--- src/rtl/multicycle_control_unit.sv ---
// Moore control FSM for the multicycle MIPS datapath; optional BEQ support under `CONTROL_BRANCH_EN.
// Latency: LW 5, SW/R-type/ADDI 4, BEQ 3, unsupported 3 cycles; outputs decode from registered state.
// No backpressure: advances every cycle, synchronous active-high reset returns to FETCH.
module multicycle_control_unit #(
    parameter int CNT_WIDTH = 16
) (
    input  logic                 clk,
    input  logic                 reset,
    input  logic [5:0]           OP,
    input  logic [5:0]           Funct,
    input  logic                 Zero,
    output logic                 PCWrite,
    output logic                 IorD,
    output logic                 MemWrite,
    output logic                 IRWrite,
    output logic                 RegDst,
    output logic                 MemtoReg,
    output logic                 RegWrite,
    output logic                 ALUSrcA,
    output logic [1:0]           ALUSrcB,
    output logic [3:0]           ALUControl,
    output logic                 PCSrc,
    output logic [3:0]           state_o,
    output logic                 illegal_o,
    output logic [CNT_WIDTH-1:0] instr_cnt_o
);

    typedef enum logic [3:0] {
        FETCH    = 4'd0,
        DECODE   = 4'd1,
        MEMADR   = 4'd2,
        MEMREAD  = 4'd3,
        MEMWB    = 4'd4,
        MEMWRITE = 4'd5,
        EXECUTE  = 4'd6,
        ALUWB    = 4'd7,
        ADDIEXEC = 4'd8,
        ADDIWB   = 4'd9,
        BRANCH   = 4'd10,
        ILLEGAL  = 4'd11
    } state_t;

    localparam logic [5:0] OP_RTYPE = 6'h00;
    localparam logic [5:0] OP_LW    = 6'h23;
    localparam logic [5:0] OP_SW    = 6'h2B;
    localparam logic [5:0] OP_ADDI  = 6'h08;
    localparam logic [5:0] OP_BEQ   = 6'h04;

    localparam logic [3:0] ALU_AND = 4'b0000;
    localparam logic [3:0] ALU_OR  = 4'b0001;
    localparam logic [3:0] ALU_NOR = 4'b0010;
    localparam logic [3:0] ALU_ADD = 4'b0100;
    localparam logic [3:0] ALU_SUB = 4'b0101;
    localparam logic [3:0] ALU_SLL = 4'b0110;
    localparam logic [3:0] ALU_SRL = 4'b0111;

    state_t     state;
    state_t     next_state;
    logic [3:0] rtype_alu;
    logic       rtype_ok;
    logic [3:0] rtype_alu_q;
    logic       retire;

    // Funct is only trusted in DECODE, so the R-type ALU op is captured there for EXECUTE.
    always_comb begin
        rtype_alu = ALU_ADD;
        rtype_ok  = 1'b1;
        case (Funct)
            6'h20:   rtype_alu = ALU_ADD;
            6'h22:   rtype_alu = ALU_SUB;
            6'h24:   rtype_alu = ALU_AND;
            6'h25:   rtype_alu = ALU_OR;
            6'h27:   rtype_alu = ALU_NOR;
            6'h00:   rtype_alu = ALU_SLL;
            6'h02:   rtype_alu = ALU_SRL;
            default: rtype_ok  = 1'b0;
        endcase
    end

    always_ff @(posedge clk) begin
        if (reset) begin
            state <= FETCH;
        end else begin
            state <= next_state;
        end
    end

    always_comb begin
        next_state = FETCH;
        case (state)
            FETCH: next_state = DECODE;
            DECODE: begin
                case (OP)
                    OP_RTYPE: next_state = rtype_ok ? EXECUTE : ILLEGAL;
                    OP_LW,
                    OP_SW:    next_state = MEMADR;
                    OP_ADDI:  next_state = ADDIEXEC;
`ifdef CONTROL_BRANCH_EN
                    OP_BEQ:   next_state = BRANCH;
`endif
                    default:  next_state = ILLEGAL;
                endcase
            end
            MEMADR:   next_state = (OP == OP_LW) ? MEMREAD : MEMWRITE;
            MEMREAD:  next_state = MEMWB;
            EXECUTE:  next_state = ALUWB;
            ADDIEXEC: next_state = ADDIWB;
            default:  next_state = FETCH;
        endcase
    end

    always_comb begin
        PCWrite    = 1'b0;
        IorD       = 1'b0;
        MemWrite   = 1'b0;
        IRWrite    = 1'b0;
        RegDst     = 1'b0;
        MemtoReg   = 1'b0;
        RegWrite   = 1'b0;
        ALUSrcA    = 1'b0;
        ALUSrcB    = 2'b00;
        ALUControl = 4'b0000;
        PCSrc      = 1'b0;
        if (!reset) begin
            case (state)
                FETCH: begin
                    IRWrite    = 1'b1;
                    ALUSrcB    = 2'b01;
                    ALUControl = ALU_ADD;
                    PCWrite    = 1'b1;
                end
                DECODE: begin
                    ALUSrcB    = 2'b11;
                    ALUControl = ALU_ADD;
                end
                MEMADR, ADDIEXEC: begin
                    ALUSrcA    = 1'b1;
                    ALUSrcB    = 2'b10;
                    ALUControl = ALU_ADD;
                end
                MEMREAD: IorD = 1'b1;
                MEMWB: begin
                    MemtoReg = 1'b1;
                    RegWrite = 1'b1;
                end
                MEMWRITE: begin
                    IorD     = 1'b1;
                    MemWrite = 1'b1;
                end
                EXECUTE: begin
                    ALUSrcA    = 1'b1;
                    ALUControl = rtype_alu_q;
                end
                ALUWB: begin
                    RegDst   = 1'b1;
                    RegWrite = 1'b1;
                end
                ADDIWB: RegWrite = 1'b1;
                // Unreachable without branch support, which is what leaves Zero without effect.
                BRANCH: begin
                    ALUSrcA    = 1'b1;
                    ALUControl = ALU_SUB;
                    PCSrc      = 1'b1;
                    PCWrite    = Zero;
                end
                default: ;
            endcase
        end
    end

    always_ff @(posedge clk) begin
        if (reset) begin
            rtype_alu_q <= ALU_ADD;
        end else if (state == DECODE) begin
            rtype_alu_q <= rtype_alu;
        end
    end

    always_comb begin
        case (state)
            MEMWB, MEMWRITE, ALUWB, ADDIWB, BRANCH: retire = 1'b1;
            default:                               retire = 1'b0;
        endcase
    end

    always_ff @(posedge clk) begin
        if (reset) begin
            illegal_o   <= 1'b0;
            instr_cnt_o <= '0;
        end else begin
            if (next_state == ILLEGAL) begin
                illegal_o <= 1'b1;
            end
            if (retire) begin
                instr_cnt_o <= instr_cnt_o + CNT_WIDTH'(1);
            end
        end
    end

    assign state_o = state;

endmodule

--- config.mk ---
export PLATFORM = asap7
export DESIGN_NAME = multicycle_control_unit
export DESIGN_NICKNAME = d
export VERILOG_FILES = /design/src/rtl/multicycle_control_unit.sv
export SDC_FILE = /design/constraint.sdc
export NUM_CORES = 1
export LEC_CHECK = 0
export BUFFER_PORTS_ARGS = -buffer_cell BUFx2_ASAP7_75t_R
export CORE_ASPECT_RATIO = 0.7
export CORE_UTILIZATION = 54
export CORNER = TC
export CTS_CLUSTER_DIAMETER = 25
export DETAILED_ROUTE_END_ITERATION = 7
export PLACE_DENSITY_LB_ADDON = 0.05
export SLEW_MARGIN = 5
export SYNTH_ARGS = -nofsm -noshare
export SYNTH_HDL_FRONTEND = slang
export SYNTH_SLANG_ARGS = --single-unit
--- constraint.sdc ---
# times in ps, capacitances in fF
create_clock -name clk -period 270 [get_ports clk]
set_clock_uncertainty 5 [all_clocks]
set_input_delay 27 -clock clk [delete_from_list [all_inputs] [get_ports clk]]
set_output_delay 27 -clock clk [all_outputs]
set_load 5 [all_outputs]
======== Word-level counts from Yosys, hierarchy flattened ========
Cells that the tools add are included.
storage, ports and cells
  register bits after elaboration ......... 25
  output and inout bits ................... 36
cells by class
  add/subtract/negate cells ............... 1
  equal/unequal tests ..................... 20
  mux-type cells .......................... 29
  reduce and logical (&&, ||, !) cells .... 11
operators with widths
  operator                                                               count
  6-bit equality test, second input constant                             7
  4-bit one-hot mux with 3 select lines                                  2
  4-bit one-hot mux with 6 select lines                                  1
  1-bit two-way mux                                                      19
  3-bit one-hot mux with 6 select lines                                  1
  16-bit by 1-bit adder with 16-bit output, second input constant        1
  4-bit by 3-bit equality test with 1-bit output, second input constant  4
  4-bit equality test, second input constant                             4
  6-bit zero test                                                        2
  4-bit by 2-bit equality test with 1-bit output, second input constant  2
  4-bit two-way mux                                                      2
  4-bit OR reduction                                                     2
  7-bit OR reduction                                                     1
  6-bit by 2-bit equality test with 1-bit output, second input constant  1
  6-bit by 4-bit equality test with 1-bit output, second input constant  1
  2-bit one-hot mux with 3 select lines                                  1
  2-bit OR reduction                                                     3
  5-bit OR reduction                                                     1
  4-bit by 1-bit equality test with 1-bit output, second input constant  1
  4-bit zero test                                                        1
  3-bit two-way mux                                                      1
  3-bit OR reduction                                                     1
  2-bit two-way mux                                                      1
  1-bit one-hot mux with 2 select lines                                  1

======== Logic depth before layout (Yosys ltp) ========
Gate-level depths: netlist (run 1).
  depth in word-level cells ............... 7
  depth in mapped cells ................... 7
  depth with buffers taken out ............ 5

======== Least setup slack after synthesis (run 1) ========
Ideal clock, no wire load.
  path kind ............................... register -> output
  start point ............................. register state[3], in the netlist state_o[3]
  end point ............................... output port PCWrite
  arrival time ............................ 242.5 ps
  slack ................................... -4.5 ps
  stages on the path, launching flop included .. 6
  path buffers ............................ 1
  cells stage by stage .................... DFFHQNx1 BUFx3 AND2x2 AND3x1 AND2x2 AO21x1
on the way
  cells in the longest elaborated chain, start to end .. 3
  elaborated cells on any way between the ends .. 4
ends and longest elaborated chain
  what                                                    line  source
  start, declared                                         57    state_t state;
  start signal, assigned                                  84    state <= next_state;
  4-bit equality test or 4-bit zero test (tied branches)  125   case (state)
  1-bit one-hot mux with 2 select lines (*)               125
  1-bit two-way mux (*)                                   124   if (!reset) begin
  end, declared                                           12    output logic PCWrite,
Every way passes the cells marked *; elsewhere a longest branch is shown, timed or not.

======== Worst setup path in the final report (run 1) ========
  start point ............................. register state[3], in the netlist state_o[3]
  end point ............................... output port ALUControl[2]
on the way
  cells in the longest elaborated chain, start to end .. 4
  elaborated cells on any way between the ends .. 9
ends and longest elaborated chain
  what                                                                          line  source
  4-bit by 1-bit equality test with 1-bit output, or another cell as far along  125
  4-bit OR reduction (no line)                                                  -
  4-bit one-hot mux with 3 select lines (*)                                     125
  4-bit two-way mux (*)                                                         124
  end, declared                                                                 21    output logic [3:0] ALUControl,
Marked as above.

==> run_results.csv, run 1 <==
group,metric,value,unit
grt,gr-usage-all-layers,0.0898,
synthesis,synth_fp_nets,229,
floorplan,die_x,10.1,um
worst_setup_path,critical-path-max-stage-delay,71,ps
route,drtAntennaViolNets,0,
timing,layout_setup_ws,-20.9,ps
worst_setup_path,worst-path-buf-inv,2,
worst_setup_path,crit_path_start_kind,"flip-flop",
grt,grt_pass1_wl,919,um
synthesis,avgSynthCellArea,0.116,um2
power_and_ir_drop,power_leakage,34.3,nW
synthesis,ys_warn_count,1,
grt,grt_pass1_vias,2036,
worst_setup_path,cp_top_family,"flip-flops",
timing,hold_viol,0,
route,via_per_inst,6.82,
layout,area_delta_synth_final,29.1,%
outcome,status,"complete, but fails checks",
placed_design,place_ws,6.76,ps
layout,final_common_cell,"BUFx2",
synthesis,synthesis.area,24.9,um2
placed_design,dp_cells,306,
cts,h-tree-depth,1,
timing,slew-limit-headroom,0.806,
worst_setup_path,crit_path_end_kind,"primary output",
floorplan,io_pins,51,
cts,cts-buffers-inserted,3,
synthesis,ys_types,36,
cts,clkSinkCount,24,
timing,tightest_slew,62.0,ps
route,drt_iter0_drc,77,
timing,setup_viol,20,
layout,fillers,265,
timing,fin_setup_tns,-154,ps
power_and_ir_drop,ir_worst_vdd,0.00338,V
cts,clk_pin_slew,40,ps
worst_hold_path,hold_class,"input pin to flip-flop",
flow_run,cap_violations,0,
layout,antenna_cells,0,
outcome,violations,"negative setup slack",
route,wl,566,um
worst_setup_path,path_cells,"BUFx6f, NAND2x1, OAI21x1, AO32x1, AND2x2, BUFx2",
placed_design,gp_congestion,0.529,
worst_setup_path,crit_type,"flip-flop to primary output",
cts,worstSkewPairLatency,49,ps
route,drc,0,
cts,clockRootBuffer,"BUFx2",
cts,clockBufferDepth,2,
grt,grt_max_degree,25,
synthesis,synth_top_area_share,0.281,
floorplan,num_rows,20,
grt,grt-ovfl-total,0,
worst_setup_path,cp_max_fo,5,
worst_setup_path,worstPathRequired,238,ps
route,routedWlPerCell,1.75,um
timing,hold_slack,10.5,ps
synthesis,yosysTopAreaCell,"DFFHQNx1",
timing,rsz0062_at_grt,"yes",
worst_setup_path,arrival,259,ps
route,first_pass_iters,3,
floorplan,initial_core_util,0.572,
timing,finalCriticalPeriod,291,ps
layout,layout_common_cells,"41 x BUFx2, 29 x BUFx3, 28 x INVx1",
synthesis,ys_seq_elements,24,
placed_design,numPortBuffers,49,
layout,fin_cells,324,
power_and_ir_drop,p_per_area,10400,mW/mm2
synthesis,synth_area_leaders,"DFFHQNx1 28%, AND3x1 7.0%, NOR2x1 5.6%, OR3x1 5.6%, AO21x1 5.3%",
timing,finalCritPeriodShare,1.08,
route,via_count,2211,
worst_setup_path,cpMaxStageDelayCell,"DFFHQNx1",
floorplan,core_area,43.4,um2
cts,cts_tree,"done",
layout,layout.nets,301,
placed_design,dpl.hpwl,406,um
layout,drive_above_1_share,0.437,
timing,maxSlewViolCount,0,
synthesis,synth-seq-area-share,0.281,
synthesis,netlist_instances,214,
timing,fmaxAchievable,3440,MHz
floorplan,die_area,77.6,um2
floorplan,fp.dieH,7.68,um
cell type report:
class / instances / area (um2) / share of cell area
tie cells: 1 / 0.0437 / 0.00136
well taps: 40 / 1.17 / 0.0363
flip-flops and latches: 24 / 7.01 / 0.218
clock buffers: 3 / 0.219 / 0.00681
repair buffers: 82 / 7.46 / 0.232
multi-input cells: 142 / 14.7 / 0.457
inverters: 32 / 1.55 / 0.0481
what timing repair did:
item	CTS	global route
gates resized for setup	21	9
hold endpoints to repair	2	0
setup endpoints to repair	12	29
gates cloned	1	0
pin swaps	12	18
hold buffers	2	0
setup buffers	11	1
registers in the layout, summed over array words and instances, names as in the netlist:
register,cells
state_o,4
instr_cnt_o,16
rtype_alu_q,3
illegal_o,1
power breakdown:
group | internal, mW | switching [mW]
combinational | 0.0791 | 0.0885
sequential | 0.117 | 0.00690
clock | 0.0117 | 0.0310
kinds of logic after synthesis:
| group | after synthesis | share of synthesized area |
|---|---|---|
| flip-flops | 24 | 0.281 |
| other | 1 | 0.00176 |
| AND/OR/NAND/NOR | 95 | 0.358 |
| AO/OA/AOI/OAI | 44 | 0.206 |
| XOR/XNOR | 3 | 0.0199 |
| buffers and inverters | 47 | 0.133 |
routing by layer:
layer  global-route usage  vias up  wire length, um
M4                 0.0347       23               70
M7                      0        -                0
M2                  0.224     1129              234
M6                      0        0                0
M5                 0.0196        0               19
M3                  0.161      171              240
M1                      -      888                -
stage by stage:
step                      total power, mW   util  cell area [um2]
after floorplan                     0.247      -             24.9
after global placement              0.269  0.683             29.7
after detailed placement            0.270  0.683             29.7
after CTS                           0.330  0.731             31.8
after global routing                0.343  0.739             32.1
final                               0.334  0.739             32.1
worst register-to-register path, delay by kind of cell, from the launching register on:
family	cells	stage delay [ps]
AO/OA/AOI/OAI	2	64
buffers and inverters	2	46
flip-flops	1	72
AND/OR/NAND/NOR	2	84
cell usage after synthesis (all sizes together):
cell type   n
AO32        2
OR2         2
OAI21       2
AND4        5
AND3       20
OA31        1
AOI211      1
AND2        8
AOI21       6
OA211       5
AO21       18
TIELO       1
NAND2       6
OAI22       1
BUF        15
AND5        8
OA21        5
XNOR2       1
DFFHQN     24
AO31        3
OR4        12
OR5         1
XOR2        2
OR3        16
INV        32
NOR2       17
worst paths after layout:
check	from	end	slack (ps)	cells after the start
max	state_o[3]	ALUControl[2]	-21	6
min reg2reg	illegal_o	illegal_o	47	1
max reg2reg	state_o[3]	instr_cnt_o[12]	-6	6
min	reset	illegal_o	11	3
Power figures use the tool's default switching activity.
==> run 2, diff against run 1 <==
Settings changed: BUFFER_PORTS_ARGS -buffer_cell BUFx2_ASAP7_75t_R to default, CELL_PAD_IN_SITES_DETAIL_PLACEMENT from default to 2, CELL_PAD_IN_SITES_GLOBAL_PLACEMENT from default to 2, CORE_UTILIZATION 54 to 38, DONT_BUFFER_PORTS from default to 1.
Clock period 270 ps to 300 ps, I/O delays scaled along.
==> run_results.csv, run 2 (synthesized netlist as in run 1, its figures left out) <==
group,metric,value,unit
route,wl,649,um
route,dr.max_layer_used,"M5",
worst_setup_path,arrival,260,ps
floorplan,die_x,11.7,um
route,drt-m2-wl,267,um
timing,layout_setup_ws,5.29,ps
timing,hold_viol,0,
layout,antenna_cells,0,
timing,maxSlewViolCount,0,
route,drt_iter0_drc,55,
cts,clk_pin_slew,48,ps
layout,largest_reg_flops,16,
layout,area_delta_synth_final,11.3,%
power_and_ir_drop,comb_power_share,0.438,
power_and_ir_drop,intPower,166,uW
timing,finalCriticalPeriod,295,ps
route,drtAntennaViolNets,0,
worst_setup_path,crit_path_start_kind,"flip-flop",
cts,h-tree-depth,1,
power_and_ir_drop,ir_worst_vdd,0.00222,V
worst_setup_path,r2r_cells,6,
worst_setup_path,crit_type,"flip-flop to primary output",
grt,grt-ovfl-total,0,
cts,clockRootBuffer,"BUFx2",
power_and_ir_drop,p_clk_frac,0.156,
route,first_pass_iters,2,
layout,regMostFlops,"instr_cnt_o",
timing,finalCritPeriodShare,0.982,
power_and_ir_drop,pwr-share-seq,0.406,
placed_design,numPortBuffers,0,
grt,gr-usage-all-layers,0.0757,
timing,setup_viol,0,
timing,fmaxAchievable,3390,MHz
grt,grt_pass1_vias,2062,
power_and_ir_drop,power_leakage,25.8,nW
route,via_count,2058,
timing,slew-limit-headroom,0.766,
power_and_ir_drop,switching_power,111,uW
route,drc,0,
power_and_ir_drop,p_per_area,10000,mW/mm2
outcome,status,"completed",
route,via_per_inst,7.35,
floorplan,fp.dieH,8.77,um
grt,grt_max_degree,18,
timing,hold_slack,8.89,ps
flow_run,cap_violations,0,
floorplan,initial_core_util,0.399,
grt,grt_pass1_wl,1010,um
layout,multi_input_area,14.7,um2
layout,layout_common_cells,"28 x INVx1, 23 x DFFHQNx1, 19 x AND3x1",
placed_design,dpl.hpwl,491,um
worst_setup_path,crit_path_end_kind,"primary output",
route,routedWlPerCell,2.32,um
layout,final_common_cell,"INVx1",
route,wl_m3,301,um
floorplan,core_area,62.3,um2
power_and_ir_drop,netSwitchingFraction,0.401,
layout,ff_latch_area,7.01,um2
route,route.m4.wl,56,um
worst_setup_path,cp_max_fo,7,
cts,clockBufferDepth,2,
worst_hold_path,whs_path_depth,4,
worst_hold_path,hold_class,"input pin to flip-flop",
timing,tightest_slew,74.9,ps
placed_design,gp_congestion,0.563,
cts,worstSkewPairLatency,52,ps
worst_setup_path,worstPathRequired,265,ps
timing,rsz0062_at_grt,"yes",
cts,cts_tree,"done",
floorplan,num_rows,24,
power_and_ir_drop,p_total,278,uW
layout,layout.nets,248,
placed_design,place_ws,20.2,ps
cts,cts-buffers-inserted,3,
layout,fillers,429,
floorplan,die_area,102,um2
floorplan,io_pins,51,
layout,drive_above_1_share,0.310,
cts,clkSinkCount,24,
-- run 2: final timing paths --
check,to,slack [ps],startpoint
worst max-delay path,ALUSrcB[1],5,state_o[1]
worst min-delay path,instr_cnt_o[11],9,reset
worst max register to register,instr_cnt_o[11],15,state_o[1]
worst min register to register,instr_cnt_o[8],51,instr_cnt_o[8]
-- run 2: stage by stage --
stage	util	setup TNS [ps]	cell area [um2]	cells
2_1_floorplan	-	0	24.9	214
3_3_place_gp	0.415	0	25.9	262
3_5_place_dp	0.415	0	25.9	262
4_1_cts	0.437	0	27.2	278
5_1_grt	0.444	-2.99	27.7	280
6_report	0.444	0	27.7	280
-- run 2: worst max-delay path, cell delays in order, from the launching register on --
cell	delay (ps)
DFFHQNx2	89
BUFx6f	31
XOR2x2	33
AO21x1	20
AND3x4	33
-- run 2: timing repair --
item | CTS | global route
setup buffers | 2 | 1
pin swaps | 1 | 3
hold buffers | 10 | 1
setup endpoints to repair | 7 | 6
endpoints found under the hold margin | 13 | 1
gates resized for setup | 6 | 4
-- run 2: power by group through the flow --
stage | Combinational [mW] | Clock (mW) | Sequential [mW]
detailed placement | 0.109 | 0 | 0.117
floorplan | 0.106 | 0 | 0.116
global placement | 0.108 | 0 | 0.117
finish | 0.122 | 0.0433 | 0.113
CTS | 0.118 | 0.0445 | 0.113
global route | 0.127 | 0.0464 | 0.113
-- run 2: layer usage --
| layer | track usage | up-vias |
|---|---|---|
| M1 | - | 782 |
| M2 | 0.163 | 1145 |
| M3 | 0.149 | 100 |
| M4 | 0.0358 | 31 |
| M5 | 0.0187 | 0 |
| M6 | 0 | 0 |
| M7 | 0 | - |
-- run 2: layout make-up --
| class | instances | area share |
|---|---|---|
| repair buffers | 29 | 0.0964 |
| tie cells | 1 | 0.00158 |
| clock buffers | 3 | 0.00790 |
| flip-flops and latches | 24 | 0.253 |
| clock inverters | 1 | 0.00263 |
| well taps | 48 | 0.0506 |
| inverters | 32 | 0.0558 |
| multi-input cells | 142 | 0.532 |
==> run 3, diff against run 2 <==
Settings changed: ABC_AREA from default to 1, CAP_MARGIN from default to 20, CORE_UTILIZATION 38 to 37.
==> run_results.csv, run 3 <==
group,metric,value,unit
synthesis,synthesis.area,23.2,um2
cts,h-tree-depth,1,
synthesis,netlist_instances,203,
worst_setup_path,cp_max_fo,4,
flow_run,cap_violations,0,
timing,finalCritPeriodShare,1.00,
layout,drive_above_1_share,0.332,
floorplan,core_area,60.9,um2
outcome,violations,"negative setup slack",
worst_setup_path,reg2reg_setup_slack,11,ps
grt,grt_max_degree,14,
timing,maxSlewViolCount,0,
timing,slew-limit-headroom,0.696,
route,first_pass_iters,2,
worst_setup_path,critical-path-max-stage-delay,83,ps
synthesis,ys_seq_elements,24,
route,drt-m2-wl,226,um
synthesis,synth.most_common_cell,"INVx1",
layout,antenna_cells,0,
timing,setup_viol,1,
cts,clk_pin_slew,43,ps
route,wl_m3,253,um
outcome,status,"complete, but fails checks",
synthesis,synth.top_cells.by_count,"34 x INVx1, 24 x DFFHQNx1, 22 x AND3x1, 17 x AO21x1, 16 x NOR2x1",
synthesis,ys_types,32,
worst_hold_path,whs_path_depth,2,
route,wl,553,um
cts,cts-buffers-inserted,3,
route,drc,0,
timing,tightest_slew,97.2,ps
synthesis,avgSynthCellArea,0.114,um2
worst_setup_path,path_cells,"INVx2, NOR2x2, AND2x4, OR3x1, AO21x2",
layout,layout_common_cells,"34 x INVx1, 28 x BUFx3, 23 x DFFHQNx1",
timing,layout_setup_ws,-0.451,ps
synthesis,ys_warn_count,1,
worst_hold_path,hold_start,"reset",
route,route.m4.wl,58,um
synthesis,yosysTopAreaCell,"DFFHQNx1",
cts,clockRootBuffer,"BUFx2",
route,via_per_inst,6.25,
timing,fmaxAchievable,3330,MHz
power_and_ir_drop,power_leakage,26.7,nW
timing,rsz0062_at_grt,"yes",
cts,cts_tree,"done",
synthesis,synth_area_leaders,"DFFHQNx1 30%, AND3x1 8.3%, AO21x1 6.4%, INVx1 6.4%, NOR2x1 6.0%",
worst_setup_path,worstPathRequired,265,ps
route,drtAntennaViolNets,0,
power_and_ir_drop,p_total,416,uW
worst_hold_path,hold_class,"input pin to flip-flop",
floorplan,fp.dieH,8.62,um
worst_setup_path,crit_path_end_kind,"primary output",
worst_setup_path,r2r_cells,9,
synthesis,synth_top_area_share,0.302,
worst_setup_path,arrival,265,ps
worst_setup_path,cpMaxStageDelayCell,"DFFHQNx2",
cts,clkSinkCount,24,
route,routedWlPerCell,1.95,um
worst_setup_path,timing.rr.start,"state_o[0]",
synthesis,synth-seq-area-share,0.302,
layout,regMostFlops,"instr_cnt_o",
synthesis,synth_fp_nets,218,
timing,hold_viol,0,
floorplan,die_x,11.5,um
synthesis,synth_ff_type,"DFFHQNx1",
worst_setup_path,crit_path_start_kind,"flip-flop",
floorplan,num_rows,24,
cts,clockBufferDepth,2,
route,drt_iter0_drc,30,
synthesis,async_flop_share,0,
placed_design,gp_congestion,0.560,
grt,gr-usage-all-layers,0.0679,
placed_design,dpl.hpwl,445,um
grt,grt_pass1_vias,1831,
layout,area_delta_synth_final,19.8,%
layout,largest_reg_flops,16,
placed_design,numPortBuffers,0,
layout,final_common_cell,"INVx1",
cts,worstSkewPairLatency,50,ps
floorplan,io_pins,51,
worst_setup_path,crit_type,"flip-flop to primary output",
layout,layout.nets,251,
floorplan,die_area,98.8,um2
floorplan,initial_core_util,0.381,
timing,finalCriticalPeriod,300,ps
worst_setup_path,r2r-end,"instr_cnt_o[13]",
worst_hold_path,hold_end,"state_o[3]",
power_and_ir_drop,ir_worst_vdd,0.00348,V
layout,fin_util,0.456,
route,via_count,1769,
grt,grt-ovfl-total,0,
grt,grt_pass1_wl,874,um
power_and_ir_drop,p_per_area,15000,mW/mm2
-- run 3: worst max-delay path: cells and delay by family, from the launching register on --
kind            cells  cell delay [ps]
compound gates      1               35
buf+inv             1               20
flops               1               83
simple gates        3               74
-- run 3: report_power, final --
part / internal [mW] / leakage (nW) / switching [mW]
logic: 0.0978 / 21.0 / 0.140
registers: 0.121 / 5.35 / 0.0105
clock network: 0.0165 / 0.341 / 0.0300
total: 0.235 / 26.7 / 0.180
-- run 3: layer usage --
metal / vias to the layer above / share of wire / track usage
M1: 717 / - / -
M2: 952 / 0.41 / 0.150
M3: 81 / 0.46 / 0.131
M4: 19 / 0.10 / 0.0343
M5: 0 / 0.025 / 0.0143
M6: 0 / 0 / 0
M7: - / 0 / 0
-- run 3: logic make-up (layout without fill, tap and decap cells) --
| group | Yosys count | in the layout | synth area share |
|---|---|---|---|
| other cells | 1 | 1 | 0.00189 |
| buf+inv | 47 | 79 | 0.115 |
| flops | 24 | 24 | 0.302 |
| compound gates | 41 | 41 | 0.191 |
| simple gates | 90 | 90 | 0.391 |
-- run 3: area by class of cell --
cell class / count / area (um2)
Fill cell: 426 / 33.1
Multi-Input combinational cell: 131 / 13.9
Sequential cell: 24 / 7.01
Timing Repair Buffer: 33 / 2.96
Inverter: 42 / 2.08
Tap cell: 48 / 1.40
Clock buffer: 4 / 0.335
Tie cell: 1 / 0.0437
-- run 3: worst max-delay path by stage --
stage                          start              end  cells past startpoint
after floorplan           state_o[1]  instr_cnt_o[10]                      9
after global placement    state_o[1]  instr_cnt_o[13]                      8
after detailed placement  state_o[1]  instr_cnt_o[13]                      8
after CTS                 state_o[2]          ALUSrcA                      5
after global routing      state_o[3]          ALUSrcA                      5
final                     state_o[3]          ALUSrcA                      5
-- run 3: timing repair --
item	in CTS	in global routing
endpoints found under the setup margin	7	8
pin swaps	2	4
endpoints found under the hold margin	13	0
resized for setup	12	2
setup buffers	7	5
hold buffers	3	0
-- run 3: metrics by stage --
stage | hold WS (ps) | setup WS [ps] | instance area [um2] | cells | setup TNS (ps)
floorplan | 34.2 | 14.5 | 23.2 | 203 | 0
CTS | 0.0213 | -1.12 | 27.3 | 278 | -1.12
detailed placement | 22.5 | 4.40 | 25.6 | 264 | 0
global route | 0.208 | -8.54 | 27.8 | 283 | -16.2
finish | 1.33 | -0.451 | 27.8 | 283 | -0.451
global placement | 22.1 | 13.2 | 25.6 | 264 | 0
